===== src/rtl/hazard_scoreboard.sv =====
// hazard_scoreboard: ID-stage RAW hazard unit for the in-order RV32 pipeline.
//
// A shift-register scoreboard holds one {valid, rd, is_load} entry per stage
// after ID (entry 0 = EX ... entry STAGES-1 = WB). Each cycle the decoded
// sources of the ID instruction are compared against the scoreboard to
// produce a stall (FWD_EN=0) or bypass selects with load-use stall (FWD_EN=1).
//
// Ports:
//   clk, rst      clock, synchronous active-high reset
//   id_ins        instruction currently in ID
//   id_valid      ID holds a real instruction
//   ext_stall     stall request from elsewhere (memory, etc.)
//   csr_stall     stall request from CSR/trap logic
//   flush         squash all in-flight entries at the next edge
//   stall_o       hold PC/IF/ID and insert a bubble into EX
//   hazard_rs1_o  rs1 RAW hazard causing a stall
//   hazard_rs2_o  rs2 RAW hazard causing a stall
//   fwd_sel_rs1   0 = regfile, k = forward from entry k-1 (FWD_EN=1 only)
//   fwd_sel_rs2   same for rs2
//   stall_cnt     saturating count of cycles with stall_o=1
//
// There is no FSM and no valid/ready handshake: all outputs are a pure
// function of the scoreboard and the current ID inputs.

module hazard_scoreboard #(
    parameter int STAGES = 3,
    parameter bit FWD_EN = 1'b0,
    parameter int CNT_W  = 16,
    parameter int SELW   = 3
) (
    input  logic             clk,
    input  logic             rst,
    input  logic [31:0]      id_ins,
    input  logic             id_valid,
    input  logic             ext_stall,
    input  logic             csr_stall,
    input  logic             flush,
    output logic             stall_o,
    output logic             hazard_rs1_o,
    output logic             hazard_rs2_o,
    output logic [SELW-1:0]  fwd_sel_rs1,
    output logic [SELW-1:0]  fwd_sel_rs2,
    output logic [CNT_W-1:0] stall_cnt
);

    localparam logic [6:0] OP_R      = 7'b0110011;
    localparam logic [6:0] OP_I      = 7'b0010011;
    localparam logic [6:0] OP_LOAD   = 7'b0000011;
    localparam logic [6:0] OP_STORE  = 7'b0100011;
    localparam logic [6:0] OP_BRANCH = 7'b1100011;
    localparam logic [6:0] OP_LUI    = 7'b0110111;
    localparam logic [6:0] OP_AUIPC  = 7'b0010111;
    localparam logic [6:0] OP_JAL    = 7'b1101111;
    localparam logic [6:0] OP_JALR   = 7'b1100111;
    localparam logic [6:0] OP_SYSTEM = 7'b1110011;

    // Scoreboard entries
    logic [STAGES-1:0] ent_valid;
    logic [4:0]        ent_rd [STAGES];
    logic [STAGES-1:0] ent_load;

    // Decode
    logic [6:0] opcode;
    logic [2:0] funct3;
    logic [4:0] rd, rs1, rs2;
    logic       writes_rd, uses_rs1, uses_rs2, is_load;

    assign opcode = id_ins[6:0];
    assign funct3 = id_ins[14:12];
    assign rd     = id_ins[11:7];
    assign rs1    = id_ins[19:15];
    assign rs2    = id_ins[24:20];

    always_comb begin
        writes_rd = 1'b0;
        uses_rs1  = 1'b0;
        uses_rs2  = 1'b0;
        is_load   = (opcode == OP_LOAD);
        unique case (opcode)
            OP_R:      begin writes_rd = 1'b1; uses_rs1 = 1'b1; uses_rs2 = 1'b1; end
            OP_I:      begin writes_rd = 1'b1; uses_rs1 = 1'b1; end
            OP_LOAD:   begin writes_rd = 1'b1; uses_rs1 = 1'b1; end
            OP_STORE:  begin uses_rs1 = 1'b1; uses_rs2 = 1'b1; end
            OP_BRANCH: begin uses_rs1 = 1'b1; uses_rs2 = 1'b1; end
            OP_LUI:    writes_rd = 1'b1;
            OP_AUIPC:  writes_rd = 1'b1;
            OP_JAL:    writes_rd = 1'b1;
            OP_JALR:   begin writes_rd = 1'b1; uses_rs1 = 1'b1; end
            OP_SYSTEM: begin
                writes_rd = (funct3 != 3'd0);
                // CSRR{W,S,C} read rs1; the immediate forms (funct3[2]=1) do not.
                uses_rs1  = (funct3 != 3'd0) && !funct3[2];
            end
            default: ;
        endcase
    end

    // Match vectors
    logic [STAGES-1:0] m1, m2;
    always_comb begin
        for (int k = 0; k < STAGES; k++) begin
            m1[k] = id_valid && uses_rs1 && (rs1 != 5'd0) && ent_valid[k] && (ent_rd[k] == rs1);
            m2[k] = id_valid && uses_rs2 && (rs2 != 5'd0) && ent_valid[k] && (ent_rd[k] == rs2);
        end
    end

    // Hazard / forward selection
    always_comb begin
        hazard_rs1_o = 1'b0;
        hazard_rs2_o = 1'b0;
        fwd_sel_rs1  = '0;
        fwd_sel_rs2  = '0;
        if (!FWD_EN) begin
            hazard_rs1_o = |m1;
            hazard_rs2_o = |m2;
        end else begin
            hazard_rs1_o = m1[0] && ent_load[0];
            hazard_rs2_o = m2[0] && ent_load[0];
            // Walk oldest to youngest so the youngest match is the final write.
            for (int k = STAGES - 1; k >= 0; k--) begin
                if (m1[k]) fwd_sel_rs1 = SELW'(k + 1);
                if (m2[k]) fwd_sel_rs2 = SELW'(k + 1);
            end
            // While stalling on load-use the bypass is meaningless; keep it at regfile.
            if (hazard_rs1_o) fwd_sel_rs1 = '0;
            if (hazard_rs2_o) fwd_sel_rs2 = '0;
        end
    end

    assign stall_o = hazard_rs1_o | hazard_rs2_o | ext_stall | csr_stall;

    // Entry 0 takes the ID instruction only if it actually leaves ID this cycle.
    logic load_en;
    assign load_en = id_valid && !stall_o && !flush && writes_rd && (rd != 5'd0);

    always_ff @(posedge clk) begin
        if (rst || flush) begin
            ent_valid <= '0;
            ent_load  <= '0;
            for (int k = 0; k < STAGES; k++) ent_rd[k] <= 5'd0;
        end else begin
            for (int k = 1; k < STAGES; k++) begin
                ent_valid[k] <= ent_valid[k-1];
                ent_rd[k]    <= ent_rd[k-1];
                ent_load[k]  <= ent_load[k-1];
            end
            ent_valid[0] <= load_en;
            ent_rd[0]    <= load_en ? rd : 5'd0;
            ent_load[0]  <= load_en && is_load;
        end
    end

    always_ff @(posedge clk) begin
        if (rst) begin
            stall_cnt <= '0;
        end else if (stall_o && (stall_cnt != {CNT_W{1'b1}})) begin
            stall_cnt <= stall_cnt + 1'b1;
        end
    end

endmodule


===== config.mk =====
export PLATFORM = asap7
export DESIGN_NAME = hazard_scoreboard
export DESIGN_NICKNAME = d
export VERILOG_FILES = /design/src/rtl/hazard_scoreboard.sv
export SDC_FILE = /design/constraint.sdc
export NUM_CORES = 1
export LEC_CHECK = 0
export BUFFER_PORTS_ARGS = -buffer_cell BUFx2_ASAP7_75t_R
export CAP_MARGIN = 20
export CORE_MARGIN = 1.2
export CORE_UTILIZATION = 35
export CORNER = TC
export DETAILED_ROUTE_END_ITERATION = 16
export PLACE_DENSITY = 0.71
export SETUP_SLACK_MARGIN = 50.0
export SLEW_MARGIN = 20
export SYNTH_ARGS = -nofsm -noshare
export SYNTH_HDL_FRONTEND = slang
export SYNTH_SLANG_ARGS = --single-unit

===== constraint.sdc =====
# times in ps, capacitances in fF
create_clock -name clk -period 370 [get_ports clk]
set_clock_uncertainty 10 [all_clocks]
set_input_delay 37 -clock clk [delete_from_list [all_inputs] [get_ports clk]]
set_output_delay 37 -clock clk [all_outputs]
set_load 2 [all_outputs]

Word level (Yosys, flattened, before mapping)
Memories as Yosys holds them, arrays and structs flattened. Index checks and enable logic that the tools add are counted.

Add/sub/neg operators: 1. Equality and inequality tests: 17. Multiplexer cells: 10. Bitwise logic cells: 6. Reduce and logical (&&, ||, !) cells: 35.

Operators by type and width (count): 5-bit equality test (6); 7-bit equality test (second input constant) (4); 1-bit logical AND (22); 7-bit by 6-bit equality test with 1-bit output (second input constant) (3); 5-bit 2-to-1 mux (4); 16-bit by 1-bit adder with 16-bit output (second input constant) (1); 16-bit != test (second input constant) (1); 5-bit nonzero test (3); 7-bit by 5-bit equality test with 1-bit output (second input constant) (2); 3-bit OR reduction (3); 7-bit by 2-bit equality test with 1-bit output (second input constant) (1); 7-bit OR reduction (1); 1-bit OR (6); 6-bit OR reduction (1); 1-bit 2-to-1 mux (4); 1-bit case mux with 2 select lines (2); 1-bit logical NOT (3); 3-bit nonzero test (1); 1-bit logical OR (1).

Register bits after elaboration: 19. Memory bits (writable): 15. Output and inout bits: 25. Logic and storage cells: 72. Memories: 1.

Memory list: ent_rd (words 3, bits a word 5, read ports 3, clocked after Yosys merged registers in 0, write ports 3, line 59) `logic [4:0] ent_rd [STAGES];`.

Depth between registers and ports, before layout
Gate-level depths: netlist (run 1).

Word-level depth: 18. Mapped depth: 9. Mapped depth without buffers: 8.

Worst setup path before layout (run 1)
OpenSTA, ideal clock, no wires.

Kind: register to register. Start point: reg stall_cnt[0]. End point: reg stall_cnt[10]. Library setup time: 20.9 ps. Data arrival time: 341.6 ps. Setup slack: -2.5 ps. Stages on the path, launching flop included: 9. Path through: DFFHQNx1 OR5x1 OR5x1 OR3x1 OR3x1 BUFx6f AND4x1 AO21x1 AOI21x1.

Longest elaborated chain between the ends: 2.

RTL lines: start: declaration (line 43) `output logic [CNT_W-1:0] stall_cnt`; start signal: assignment (line 157) `stall_cnt <= stall_cnt + 1'b1;`; branches (longest 2 deep; another with 16-bit by 1-bit adder with 16-bit output).

Several ways; the timed one is not identified. A chain may end at the register's enable or synchronous reset.

==> results by group, run 1 <==
Run status
  • Status: complete, but fails checks
  • Failing checks: negative setup slack

Routing
  • Post-route ant nets: 0
  • TritonRoute pass-1 iters: 4
  • M2 Wirelength: 226 µm
  • Drt drc: 0
  • Top layer in use: M5
  • Drt wl/cell: 1.69 µm
  • Iteration-0 DRC Markers: 27
  • Avg Vias per Cell: 6.04
  • DR WL M4: 59 µm
  • M3 Wirelength: 294 µm
  • Vias: 2212
  • DRT Wirelength: 618 µm

Timing
  • Setup ws final: -0.0410 ps
  • Worst slew pin tran: 87.6 ps
  • Max Freq: 2700 MHz
  • Slew headroom: 72.6%
  • Final setup viols: 1
  • RSZ-0062 raised after global routing: yes
  • Final-report hold violation count: 0
  • Final min period: 370 ps
  • Period Utilization, post-route: 100%
  • Max-slew violations: 0

Job
  • Max-cap violations: 0

Die
  • Die X: 11.5 µm
  • Die Height: 11.5 µm
  • # IOs: 63
  • Core area: 80.4 µm²
  • Initial core utilization: 35.9%
  • FP Rows: 33
  • Die Area: 132 µm²

Placement
  • Pre-CTS setup slack: 7.49 ps
  • Port bufs: 49
  • Gp weighted congestion: 0.541
  • Post-DP HPWL: 483 µm

Worst setup path
  • Delay-heaviest family, CP: buffers and inverters
  • CP Launch Type: flip-flop
  • Crit path top cell by count: BUFx6f
  • Worst path cell trace: BUFx3 > XOR2x2 > AND4x1 > AO32x1 > OA21x2 > AOI211x1 > INVx1 > BUFx6f > BUFx6f
  • Crit end category: output port
  • Critical path class: reg2out
  • CP Buf/Inv Count: 4
  • R2R depth: 12
  • Critical path depth: 9
  • Worst EP required: 323 ps
  • Crit path DAT: 323 ps
  • CP max-delay cell: DFFHQNx1
  • Max incr delay on CP: 60 ps
  • Crit-path max FO: 2

Pwr
  • P_leak: 0.0342 µW
  • Worst IR drop on VDD: 1.54 mV
  • Pwr Density: 5390 nW/µm²

Clocking
  • Worst-Skew Late Latency: 52 ps
  • Clk buf depth: 2
  • CTS root buf: BUFx2
  • # H-tree levels: 2
  • CTS tree: built
  • Sink Count: 34
  • Clock-pin slew on the worst setup and hold paths: 32 ps
  • CTS buffer count: 5

Global routing
  • Pin count of the biggest net entering global routing: 14
  • Vias in the first global route: 2147
  • Total grt overflow: 0
  • First-pass GRT wire length: 976 µm
  • Global Route Usage Sum: 5.65%

Logic synthesis
  • Top_reg_cell synth: DFFHQNx1
  • Yosys warns: 2
  • Mapped Avg Cell Area: 0.129 µm²
  • Seq/Total Area, Yosys: 34.4%
  • Mapped Cells: 224
  • FF+latch count, synth: 34
  • Post-synth top area share: 34.4%
  • Unique masters post-synth: 26
  • Synth area leader: DFFHQNx1
  • Synth area leaders: DFFHQNx1 34%, XOR2x2 16%, NOR2x1 5.8%, OA211x2 4.5%, INVx1 4.4%
  • Post-synth ARST share: 0%
  • Synthesized cell area: 28.8 µm²

Worst hold path
  • Count of cells along the worst hold path: 2
  • HP Class: in2reg

Final layout
  • Share of cells above drive strength 1: 49.3%
  • Final nets: 338
  • Final Core Density: 46.3%
  • Area added between synthesis and finish: 29.1%
  • # diodes: 0
-- cell families after synthesis --
logic type	share of synthesized area [%]
XOR/XNOR	15.6
buffers and inverters	7.69
AND/OR/NAND/NOR	27.2
AO/OA/AOI/OAI	15.0
other	0.152
flip-flops	34.4
-- layer usage --
| metal | global-route usage [%] | up-vias |
|---|---|---|
| M6 | 0 | 0 |
| M5 | 2.53 | 0 |
| M3 | 11.2 | 142 |
| M4 | 2.18 | 37 |
| M1 | - | 902 |
| M7 | 0 | - |
| M2 | 11.7 | 1131 |
-- metrics by stage --
stage	total power [µW]	TNS (ps)	instances	hold WS (ps)	instance area, µm²
2_1_floorplan	134	-2.16	229	21.7	29.1
3_3_place_gp	144	0	342	44.2	34.5
3_5_place_dp	145	0	342	44.1	34.5
4_1_cts	200	-3.13	364	4.28	36.9
5_1_grt	205	-46.6	366	3.60	37.2
6_report	201	-0.0410	366	4.84	37.2
-- cell usage after synthesis, drive strengths merged, types with 5 or more instances --
cell and count:
NOR2 19, AO21 12, AND4 10, AND3 11, OA211 11, NAND2 7, BUF 12, AND2 11
DFFHQN 34, OR3 6, OR5 5, OR4 6, AOI21 5, INV 29, XOR2 28
-- placed cells by master (no fill, tap or decap), types with 4 or more instances in the layout --
cell type,synthesis,routed
NOR2x1,19,19
DFFHQNx1,34,34
BUFx6f,1,6
OR5x1,5,5
AND2x2,11,11
OR2x2,4,4
AND4x1,10,10
INVx1,29,29
BUFx3,0,16
AO21x1,12,12
OR3x1,6,5
NAND2x1,7,6
XOR2x2,28,28
AND3x1,9,9
OR4x1,6,6
AOI21x1,5,5
BUFx2,11,58
TIELOx1,1,6
OA211x2,11,11
-- sequential cells by signal (all words and copies together), names as in the netlist --
signal,count
ent_valid,3
ent_rd,15
stall_cnt,16
-- final timing paths --
path / from / end / slack [ps]
worst max register to register: ent_rd[0][1]$_SDFF_PP0_ / stall_cnt[12]$_SDFFE_PP0P_ / 10
worst min-delay path: id_valid / ent_valid[0]$_SDFF_PP0_ / 5
worst max-delay path: ent_rd[0][1]$_SDFF_PP0_ / stall_o / -0.04
worst min register to register: ent_valid[0]$_SDFF_PP0_ / ent_valid[1]$_SDFF_PP0_ / 43
-- power breakdown --
| part | total (µW) | internal [µW] | switching (µW) | leakage (µW) |
|---|---|---|---|---|
| Sequential | 109 | 109 | 0.516 | 0.00745 |
| Combinational | 35.1 | 18.8 | 16.3 | 0.0262 |
| Clock | 56.1 | 19.8 | 36.3 | 0.000554 |
| Total | 201 | 147 | 53.1 | 0.0342 |
-- layout make-up --
class / instances / area (µm²)
fill: 430 / 43.1
multi-input combinational: 148 / 16.9
sequential: 34 / 9.91
timing repair buffer: 76 / 6.40
tap: 66 / 1.92
inverter: 29 / 1.27
clock buffer: 6 / 0.481
tie: 6 / 0.262
clock inverter: 1 / 0.0729
-- what timing repair did --
action                     4_1_cts  5_1_grt
pin swaps                       11        1
hold buffers                     6        0
setup endpoints to repair       22       24
setup buffers                    9        1
gates resized for setup         14        6
gates cloned                     0        1
hold endpoints to repair         6        0
(Power assumes the default switching activity.)
==> run 2, diff against run 1 <==
CORE_UTILIZATION = 30   (was 35)
PLACE_DENSITY = 0.65   (was 0.71)
==> run 2 against run 1 <==
  * Via count is 0.54% lower
  * Worst hold slack worse by 0.44 ps
  * Clock power is 24% higher
  * Sequential power hardly changed
  * Global-route usage is 0.68 points lower
  * Sequential cell count stayed put
  * Die area is 13% higher
  * Non-clock buffer count is 2 higher
  * Wire length is 2.1% lower
  * The flow now finishes without violations
  * Critical path type unchanged
  * Worst setup slack better by 0.88 ps
  * Cell count is 1.9% higher
==> results by group, run 2 (same netlist as run 1, synthesis figures left out) <==
Worst setup path
  • Reg2reg end: stall_cnt[3]$_SDFFE_PP0P_
  • Worst R2R Start: ent_rd[0][5]$_SDFF_PP0_
  • Max incr delay on CP: 62 ps (+2 ps)
  • Flop2flop setup slack: 9 ps (about the same)
  • Critical path class: reg2out
  • Crit-path max FO: 2 (unchanged)
  • Crit path top cell by count: BUFx6f
  • Worst path cell trace: BUFx3 > XOR2x2 > AND4x1 > AO32x1 > OA21x2 > AOI211x1 > INVx1 > BUFx6f > BUFx6f
  • R2R depth: 11 (-1)
  • Crit path launch: ent_rd[0][1]$_SDFF_PP0_
  • Crit end category: output port
  • CP max-delay cell: DFFHQNx1
  • Worst EP required: 323 ps (about the same)
  • Crit path DAT: 322 ps (about the same)
  • CP Launch Type: flip-flop

Placement
  • Post-DP Area: 34.6 µm² (+0.34%)
  • Port bufs: 49 (unchanged)
  • Gp weighted congestion: 0.565 (+4.5%)
  • Post-DP HPWL: 480 µm (-0.56%)
  • Pre-CTS setup slack: 9.15 ps (+1.66 ps)

Pwr
  • P_leak: 0.0346 µW (+1.1%)
  • Worst IR drop on VDD: 1.35 mV (-12%)
  • Pwr Density: 5670 nW/µm² (+5.2%)

Clocking
  • Clk buf depth: 2 (unchanged)
  • Worst-Skew Late Latency: 53 ps (about the same)
  • CTS root buf: BUFx2
  • Sink Count: 34 (unchanged)
  • CTS buffer count: 5 (unchanged)
  • CTS tree: built
  • Clock-pin slew on the worst setup and hold paths: 33 ps (+2 ps)
  • # H-tree levels: 2 (unchanged)

Routing
  • Avg Vias per Cell: 5.90 (-2.4%)
  • Drt wl/cell: 1.62 µm (-3.9%)
  • DRT Wirelength: 605 µm (-2.1%)
  • Drt drc: 0 (unchanged)
  • Iteration-0 DRC Markers: 88 (+230%)
  • TritonRoute pass-1 iters: 4 (unchanged)
  • Post-route ant nets: 0 (unchanged)
  • Vias: 2200 (-0.54%)

Timing
  • Final-report hold violation count: 0 (unchanged)
  • Final setup viols: 0 (-1)
  • Max-slew violations: 0 (unchanged)
  • Setup ws final: 0.840 ps (+0.881 ps)
  • Setup TNS: 0 ps (+0.0410 ps)
  • Slew headroom: 71.5% (-1.2 points)
  • Max Freq: 2710 MHz (+0.24%)
  • Final min period: 369 ps (-0.881 ps)
  • Worst slew pin tran: 91.3 ps (+3.71 ps)
  • RSZ-0062 raised after global routing: yes
  • Period Utilization, post-route: 99.8% (-0.24 points)

Worst hold path
  • WHS Endpoint: stall_cnt[15]$_SDFFE_PP0P_
  • HP Start: rst
  • Count of cells along the worst hold path: 3 (+1)
  • HP Class: in2reg

Global routing
  • First-pass GRT wire length: 978 µm (+0.20%)
  • Pin count of the biggest net entering global routing: 14 (unchanged)
  • Total grt overflow: 0 (unchanged)
  • Vias in the first global route: 2192 (+2.1%)
  • Global Route Usage Sum: 4.97% (-0.68 points)

Die
  • Core area: 91.9 µm² (+14%)
  • Initial core utilization: 31.4% (-4.5 points)
  • # IOs: 63 (unchanged)
  • Die Area: 149 µm² (+13%)
  • FP Rows: 35 (+6.1%)
  • Die Height: 12.2 µm (+6.3%)
  • Die X: 12.2 µm (+6.3%)

Run status
  • Status: finished clean

Final layout
  • Share of cells above drive strength 1: 49.8% (+0.50 points)
  • Largest registers: stall_cnt: 16 flops, ent_rd: 15 flops, ent_valid: 3 flops
  • Number of flip-flops in the largest register: 16 (unchanged)
  • Filler cell count: 476 (+11%)
  • Largest reg by FF count: stall_cnt
  • # diodes: 0 (unchanged)
  • Most frequent cells in the layout: 58 x BUFx2, 34 x DFFHQNx1, 29 x INVx1
  • Fin area: 37.6 µm² (+0.90%)
  • Area added between synthesis and finish: 30.3%
  • Most common cell after layout, fill and taps aside: BUFx2
  • Final nets: 340 (+0.59%)

Job
  • Max-cap violations: 0 (unchanged)
## run 2: cell count changes in the layout (fill, tap and decap cells not counted)
| cell | before | now |
|---|---|---|
| BUFx3 | 16 | 20 |
| BUFx10 | 0 | 1 |
| INVx3 | 1 | 0 |
| BUFx12f | 1 | 0 |
## run 2: critical path, delay by kind of cell, from the launching register on
family	cells	cell delay (ps)
xor gates and xnor gates	1	32
AOI/OAI and AO/OA	3	64
DFF	1	62
and+or+nand+nor	1	27
buffers and inverters	4	85
## run 2: worst max path at each step
stage,end,slack [ps],depth (start not counted)
CTS,stall_o,-3,8
global placement,stall_cnt[2]$_SDFFE_PP0P_,9,6
detailed placement,stall_cnt[2]$_SDFFE_PP0P_,9,6
finish,stall_o,0.8,9
global route,stall_o,-17,8
floorplan,stall_cnt[10]$_SDFFE_PP0P_,-0.5,8
## run 2: per-stage QoR
step | hold WS, ps | utilization (%) | total power, µW | cells
2_1_floorplan | 21.7 | - | 134 | 229
3_3_place_gp | 44.0 | 37.7 | 145 | 346
3_5_place_dp | 44.4 | 37.7 | 145 | 346
4_1_cts | 3.70 | 40.1 | 212 | 366
5_1_grt | 2.71 | 40.9 | 218 | 373
6_report | 4.40 | 40.9 | 213 | 373
## run 2: layer usage
metal  vias up  wire [µm]  GRT usage [%]
M6           0          0              0
M7           -          0              0
M1         907          -              -
M3         115        279           9.72
M2        1146        238           10.9
M5           0         30           1.65
M4          32         56           2.00
## run 2: cell type report
class	instances	area, µm²	share of cell area, %
tie	6	0.262	0.699
tap	70	2.04	5.43
timing repair buffer	78	6.42	17.1
clock buffer	8	0.758	2.02
multi-input combinational	148	16.9	45.0
sequential	34	9.91	26.4
inverter	29	1.27	3.38
## run 2: power by group
part	switching, µW	total (µW)	internal [µW]
Clock	36.8	69.3	32.5
Combinational	16.0	34.3	18.3
Sequential	0.515	109	109
## run 2: what timing repair did
| item | CTS | global route |
|---|---|---|
| hold buffers | 6 | 0 |
| hold endpoints to repair | 6 | 0 |
| pin swaps | 17 | 10 |
| gates cloned | 0 | 1 |
| resized for setup | 13 | 5 |
| setup buffers | 6 | 6 |
| endpoints found under the setup margin | 23 | 25 |
==> run 3, diff against run 2 <==
CELL_PAD_IN_SITES_DETAIL_PLACEMENT = 1   (was default)
CELL_PAD_IN_SITES_GLOBAL_PLACEMENT = 1   (was default)
PLACE_DENSITY = 0.62   (was 0.65)
SLEW_MARGIN = 25   (was 20)
==> run 3 against run 2 <==
  * The run now ends with negative setup slack unresolved
  * Wire length grew 11%
  * Cell count is 0.54% higher
  * Die area is the same
  * Register-to-register slack worse by 3 ps
  * Utilization rose by 0.63 points
==> results by group, run 3 (same netlist as run 1, synthesis figures left out) <==
Run status
  • Status: complete, but fails checks
  • Failing checks: negative setup slack

Worst setup path
  • R2R depth: 12 (+1)
  • Crit path top cell by count: BUFx6f
  • Worst EP required: 323 ps (about the same)
  • Max incr delay on CP: 60 ps (-2 ps)
  • CP max-delay cell: DFFHQNx1
  • Worst path cell trace: BUFx3 > XOR2x2 > AND4x1 > AO32x1 > OA21x2 > AOI211x1 > INVx1 > BUFx6f > BUFx6f
  • Crit path DAT: 325 ps (+3 ps)
  • CP Buf/Inv Count: 4 (unchanged)
  • Flop2flop setup slack: 5 ps (-3 ps)
  • Reg2reg end: stall_cnt[11]$_SDFFE_PP0P_
  • CP Launch Type: flip-flop
  • Crit end category: output port
  • Crit-path max FO: 2 (unchanged)
  • Critical path class: reg2out
  • Delay-heaviest family, CP: buffers and inverters
  • Worst R2R Start: ent_rd[0][1]$_SDFF_PP0_

Clocking
  • Worst-Skew Late Latency: 53 ps (about the same)
  • Sink Count: 34 (unchanged)
  • CTS tree: built
  • CTS buffer count: 5 (unchanged)
  • # H-tree levels: 2 (unchanged)
  • CTS root buf: BUFx2
  • Clock-pin slew on the worst setup and hold paths: 31 ps (-3 ps)
  • Clk buf depth: 2 (unchanged)

Final layout
  • Number of flip-flops in the largest register: 16 (unchanged)
  • Largest reg by FF count: stall_cnt
  • Most common cell after layout, fill and taps aside: BUFx2
  • Filler cell count: 586 (+23%)
  • Largest registers: stall_cnt: 16 flops, ent_rd: 15 flops, ent_valid: 3 flops
  • Final nets: 342 (+0.59%)
  • Share of cells above drive strength 1: 50.5% (+0.66 points)
  • Fin area: 38.1 µm² (+1.6%)
  • Most frequent cells in the layout: 59 x BUFx2, 34 x DFFHQNx1, 29 x INVx1
  • Area added between synthesis and finish: 32.3%
  • # diodes: 0 (unchanged)

Worst hold path
  • Count of cells along the worst hold path: 3 (unchanged)
  • HP Start: id_ins[9]
  • WHS Endpoint: ent_rd[0][2]$_SDFF_PP0_
  • HP Class: in2reg

Routing
  • Iteration-0 DRC Markers: 80 (-9.1%)
  • DRT Wirelength: 674 µm (+11%)
  • TritonRoute pass-1 iters: 3 (-1)
  • DR WL M4: 48 µm (-14%)
  • Drt drc: 0 (unchanged)
  • M3 Wirelength: 295 µm (+5.7%)
  • Post-route ant nets: 0 (unchanged)
  • Drt wl/cell: 1.80 µm (+11%)
  • Vias: 2178 (-1.0%)
  • Avg Vias per Cell: 5.81 (-1.5%)
  • M2 Wirelength: 297 µm (+25%)

Timing
  • Max-slew violations: 0 (unchanged)
  • Setup ws final: -1.77 ps (-2.61 ps)
  • Setup TNS: -1.77 ps (-1.77 ps)
  • Final min period: 372 ps (+2.61 ps)
  • Slew headroom: 72.2% (+0.77 points)
  • Hold WS: 7.75 ps (+3.35 ps)
  • Period Utilization, post-route: 100% (+0.71 points)
  • RSZ-0062 raised after global routing: yes
  • Max Freq: 2690 MHz (-0.70%)
  • Final-report hold violation count: 0 (unchanged)
  • Worst slew pin tran: 88.9 ps (-2.46 ps)
  • Final setup viols: 1 (+1)

Job
  • Max-cap violations: 0 (unchanged)

Global routing
  • Total grt overflow: 0 (unchanged)
  • First-pass GRT wire length: 1.08 mm (+10%)
  • Vias in the first global route: 2245 (+2.4%)
  • Pin count of the biggest net entering global routing: 14 (unchanged)
  • Global Route Usage Sum: 5.65% (+0.68 points)

Die
  • Initial core utilization: 31.4% (unchanged)
  • Die Height: 12.2 µm (unchanged)
  • Die X: 12.2 µm (unchanged)
  • Core area: 91.9 µm² (unchanged)
  • Die Area: 149 µm² (unchanged)
  • # IOs: 63 (unchanged)
  • FP Rows: 35 (unchanged)

Pwr
  • P_leak: 0.0354 µW (+2.3%)
  • Pwr Density: 5640 nW/µm² (-0.52%)
  • Total power: 215 µW (+1.0%)
  • Worst IR drop on VDD: 2.03 mV (+50%)

Placement
  • Gp weighted congestion: 0.534 (-5.5%)
  • Pre-CTS setup slack: 12.6 ps (+3.43 ps)
  • Post-DP Area: 34.6 µm² (+0.17%)
  • Port bufs: 49 (unchanged)
  • Post-DP HPWL: 525 µm (+9.2%)
run 3: worst max path at each step:
stage                               from                          to  slack (ps)  cells past startpoint
2_1_floorplan  stall_cnt[0]$_SDFFE_PP0P_  stall_cnt[10]$_SDFFE_PP0P_        -0.5                      8
3_3_place_gp     ent_rd[0][0]$_SDFF_PP0_  stall_cnt[12]$_SDFFE_PP0P_          14                      9
3_5_place_dp     ent_rd[0][0]$_SDFF_PP0_     ent_rd[0][0]$_SDFF_PP0_          13                      8
4_1_cts          ent_rd[0][3]$_SDFF_PP0_                     stall_o          -8                      9
5_1_grt          ent_rd[0][3]$_SDFF_PP0_                     stall_o         -16                      9
6_report         ent_rd[0][1]$_SDFF_PP0_                     stall_o          -2                      9
run 3: repair_timing:
item | 4_1_cts | 5_1_grt
hold endpoints to repair | 6 | 1
cloned | 1 | 0
hold buffers | 6 | 1
pin swaps | 10 | 9
setup buffers | 11 | 2
endpoints found under the setup margin | 25 | 25
resized for setup | 18 | 3
run 3: metal layers:
metal	track usage (%)	up-vias	share of wire, %
M4	2.18	28	7.1
M7	0	-	0
M2	13.0	1154	44
M3	10.5	86	44
M5	1.97	0	4.6
M1	-	910	-
M6	0	0	0
run 3: layout make-up:
type | count | area, µm² | share of cell area [%]
clock buffers | 8 | 0.758 | 1.99
inverters | 29 | 1.27 | 3.33
multi-input cells | 148 | 17.0 | 44.6
flip-flops and latches | 34 | 9.91 | 26.0
well taps | 70 | 2.04 | 5.35
tie cells | 6 | 0.262 | 0.688
repair buffers | 80 | 6.87 | 18.0
run 3: worst min-delay path: cells and delay by family:
| kind | cells | cell delay [ps] |
|---|---|---|
| buf+inv | 2 | 32 |
| simple gates | 1 | 18 |
run 3: per-stage QoR:
stage | utilization, % | std cells
after global placement | 37.7 | 346
after detailed placement | 37.7 | 346
final | 41.5 | 375
after global routing | 41.5 | 375
after CTS | 41.2 | 372
after floorplan | - | 229
run 3: power breakdown:
| group | internal (µW) | total (µW) | switching, µW |
|---|---|---|---|
| logic | 19.6 | 36.1 | 16.4 |
| clock network | 32.5 | 69.7 | 37.2 |
| registers | 109 | 109 | 0.516 |
| total | 161 | 215 | 54.1 |
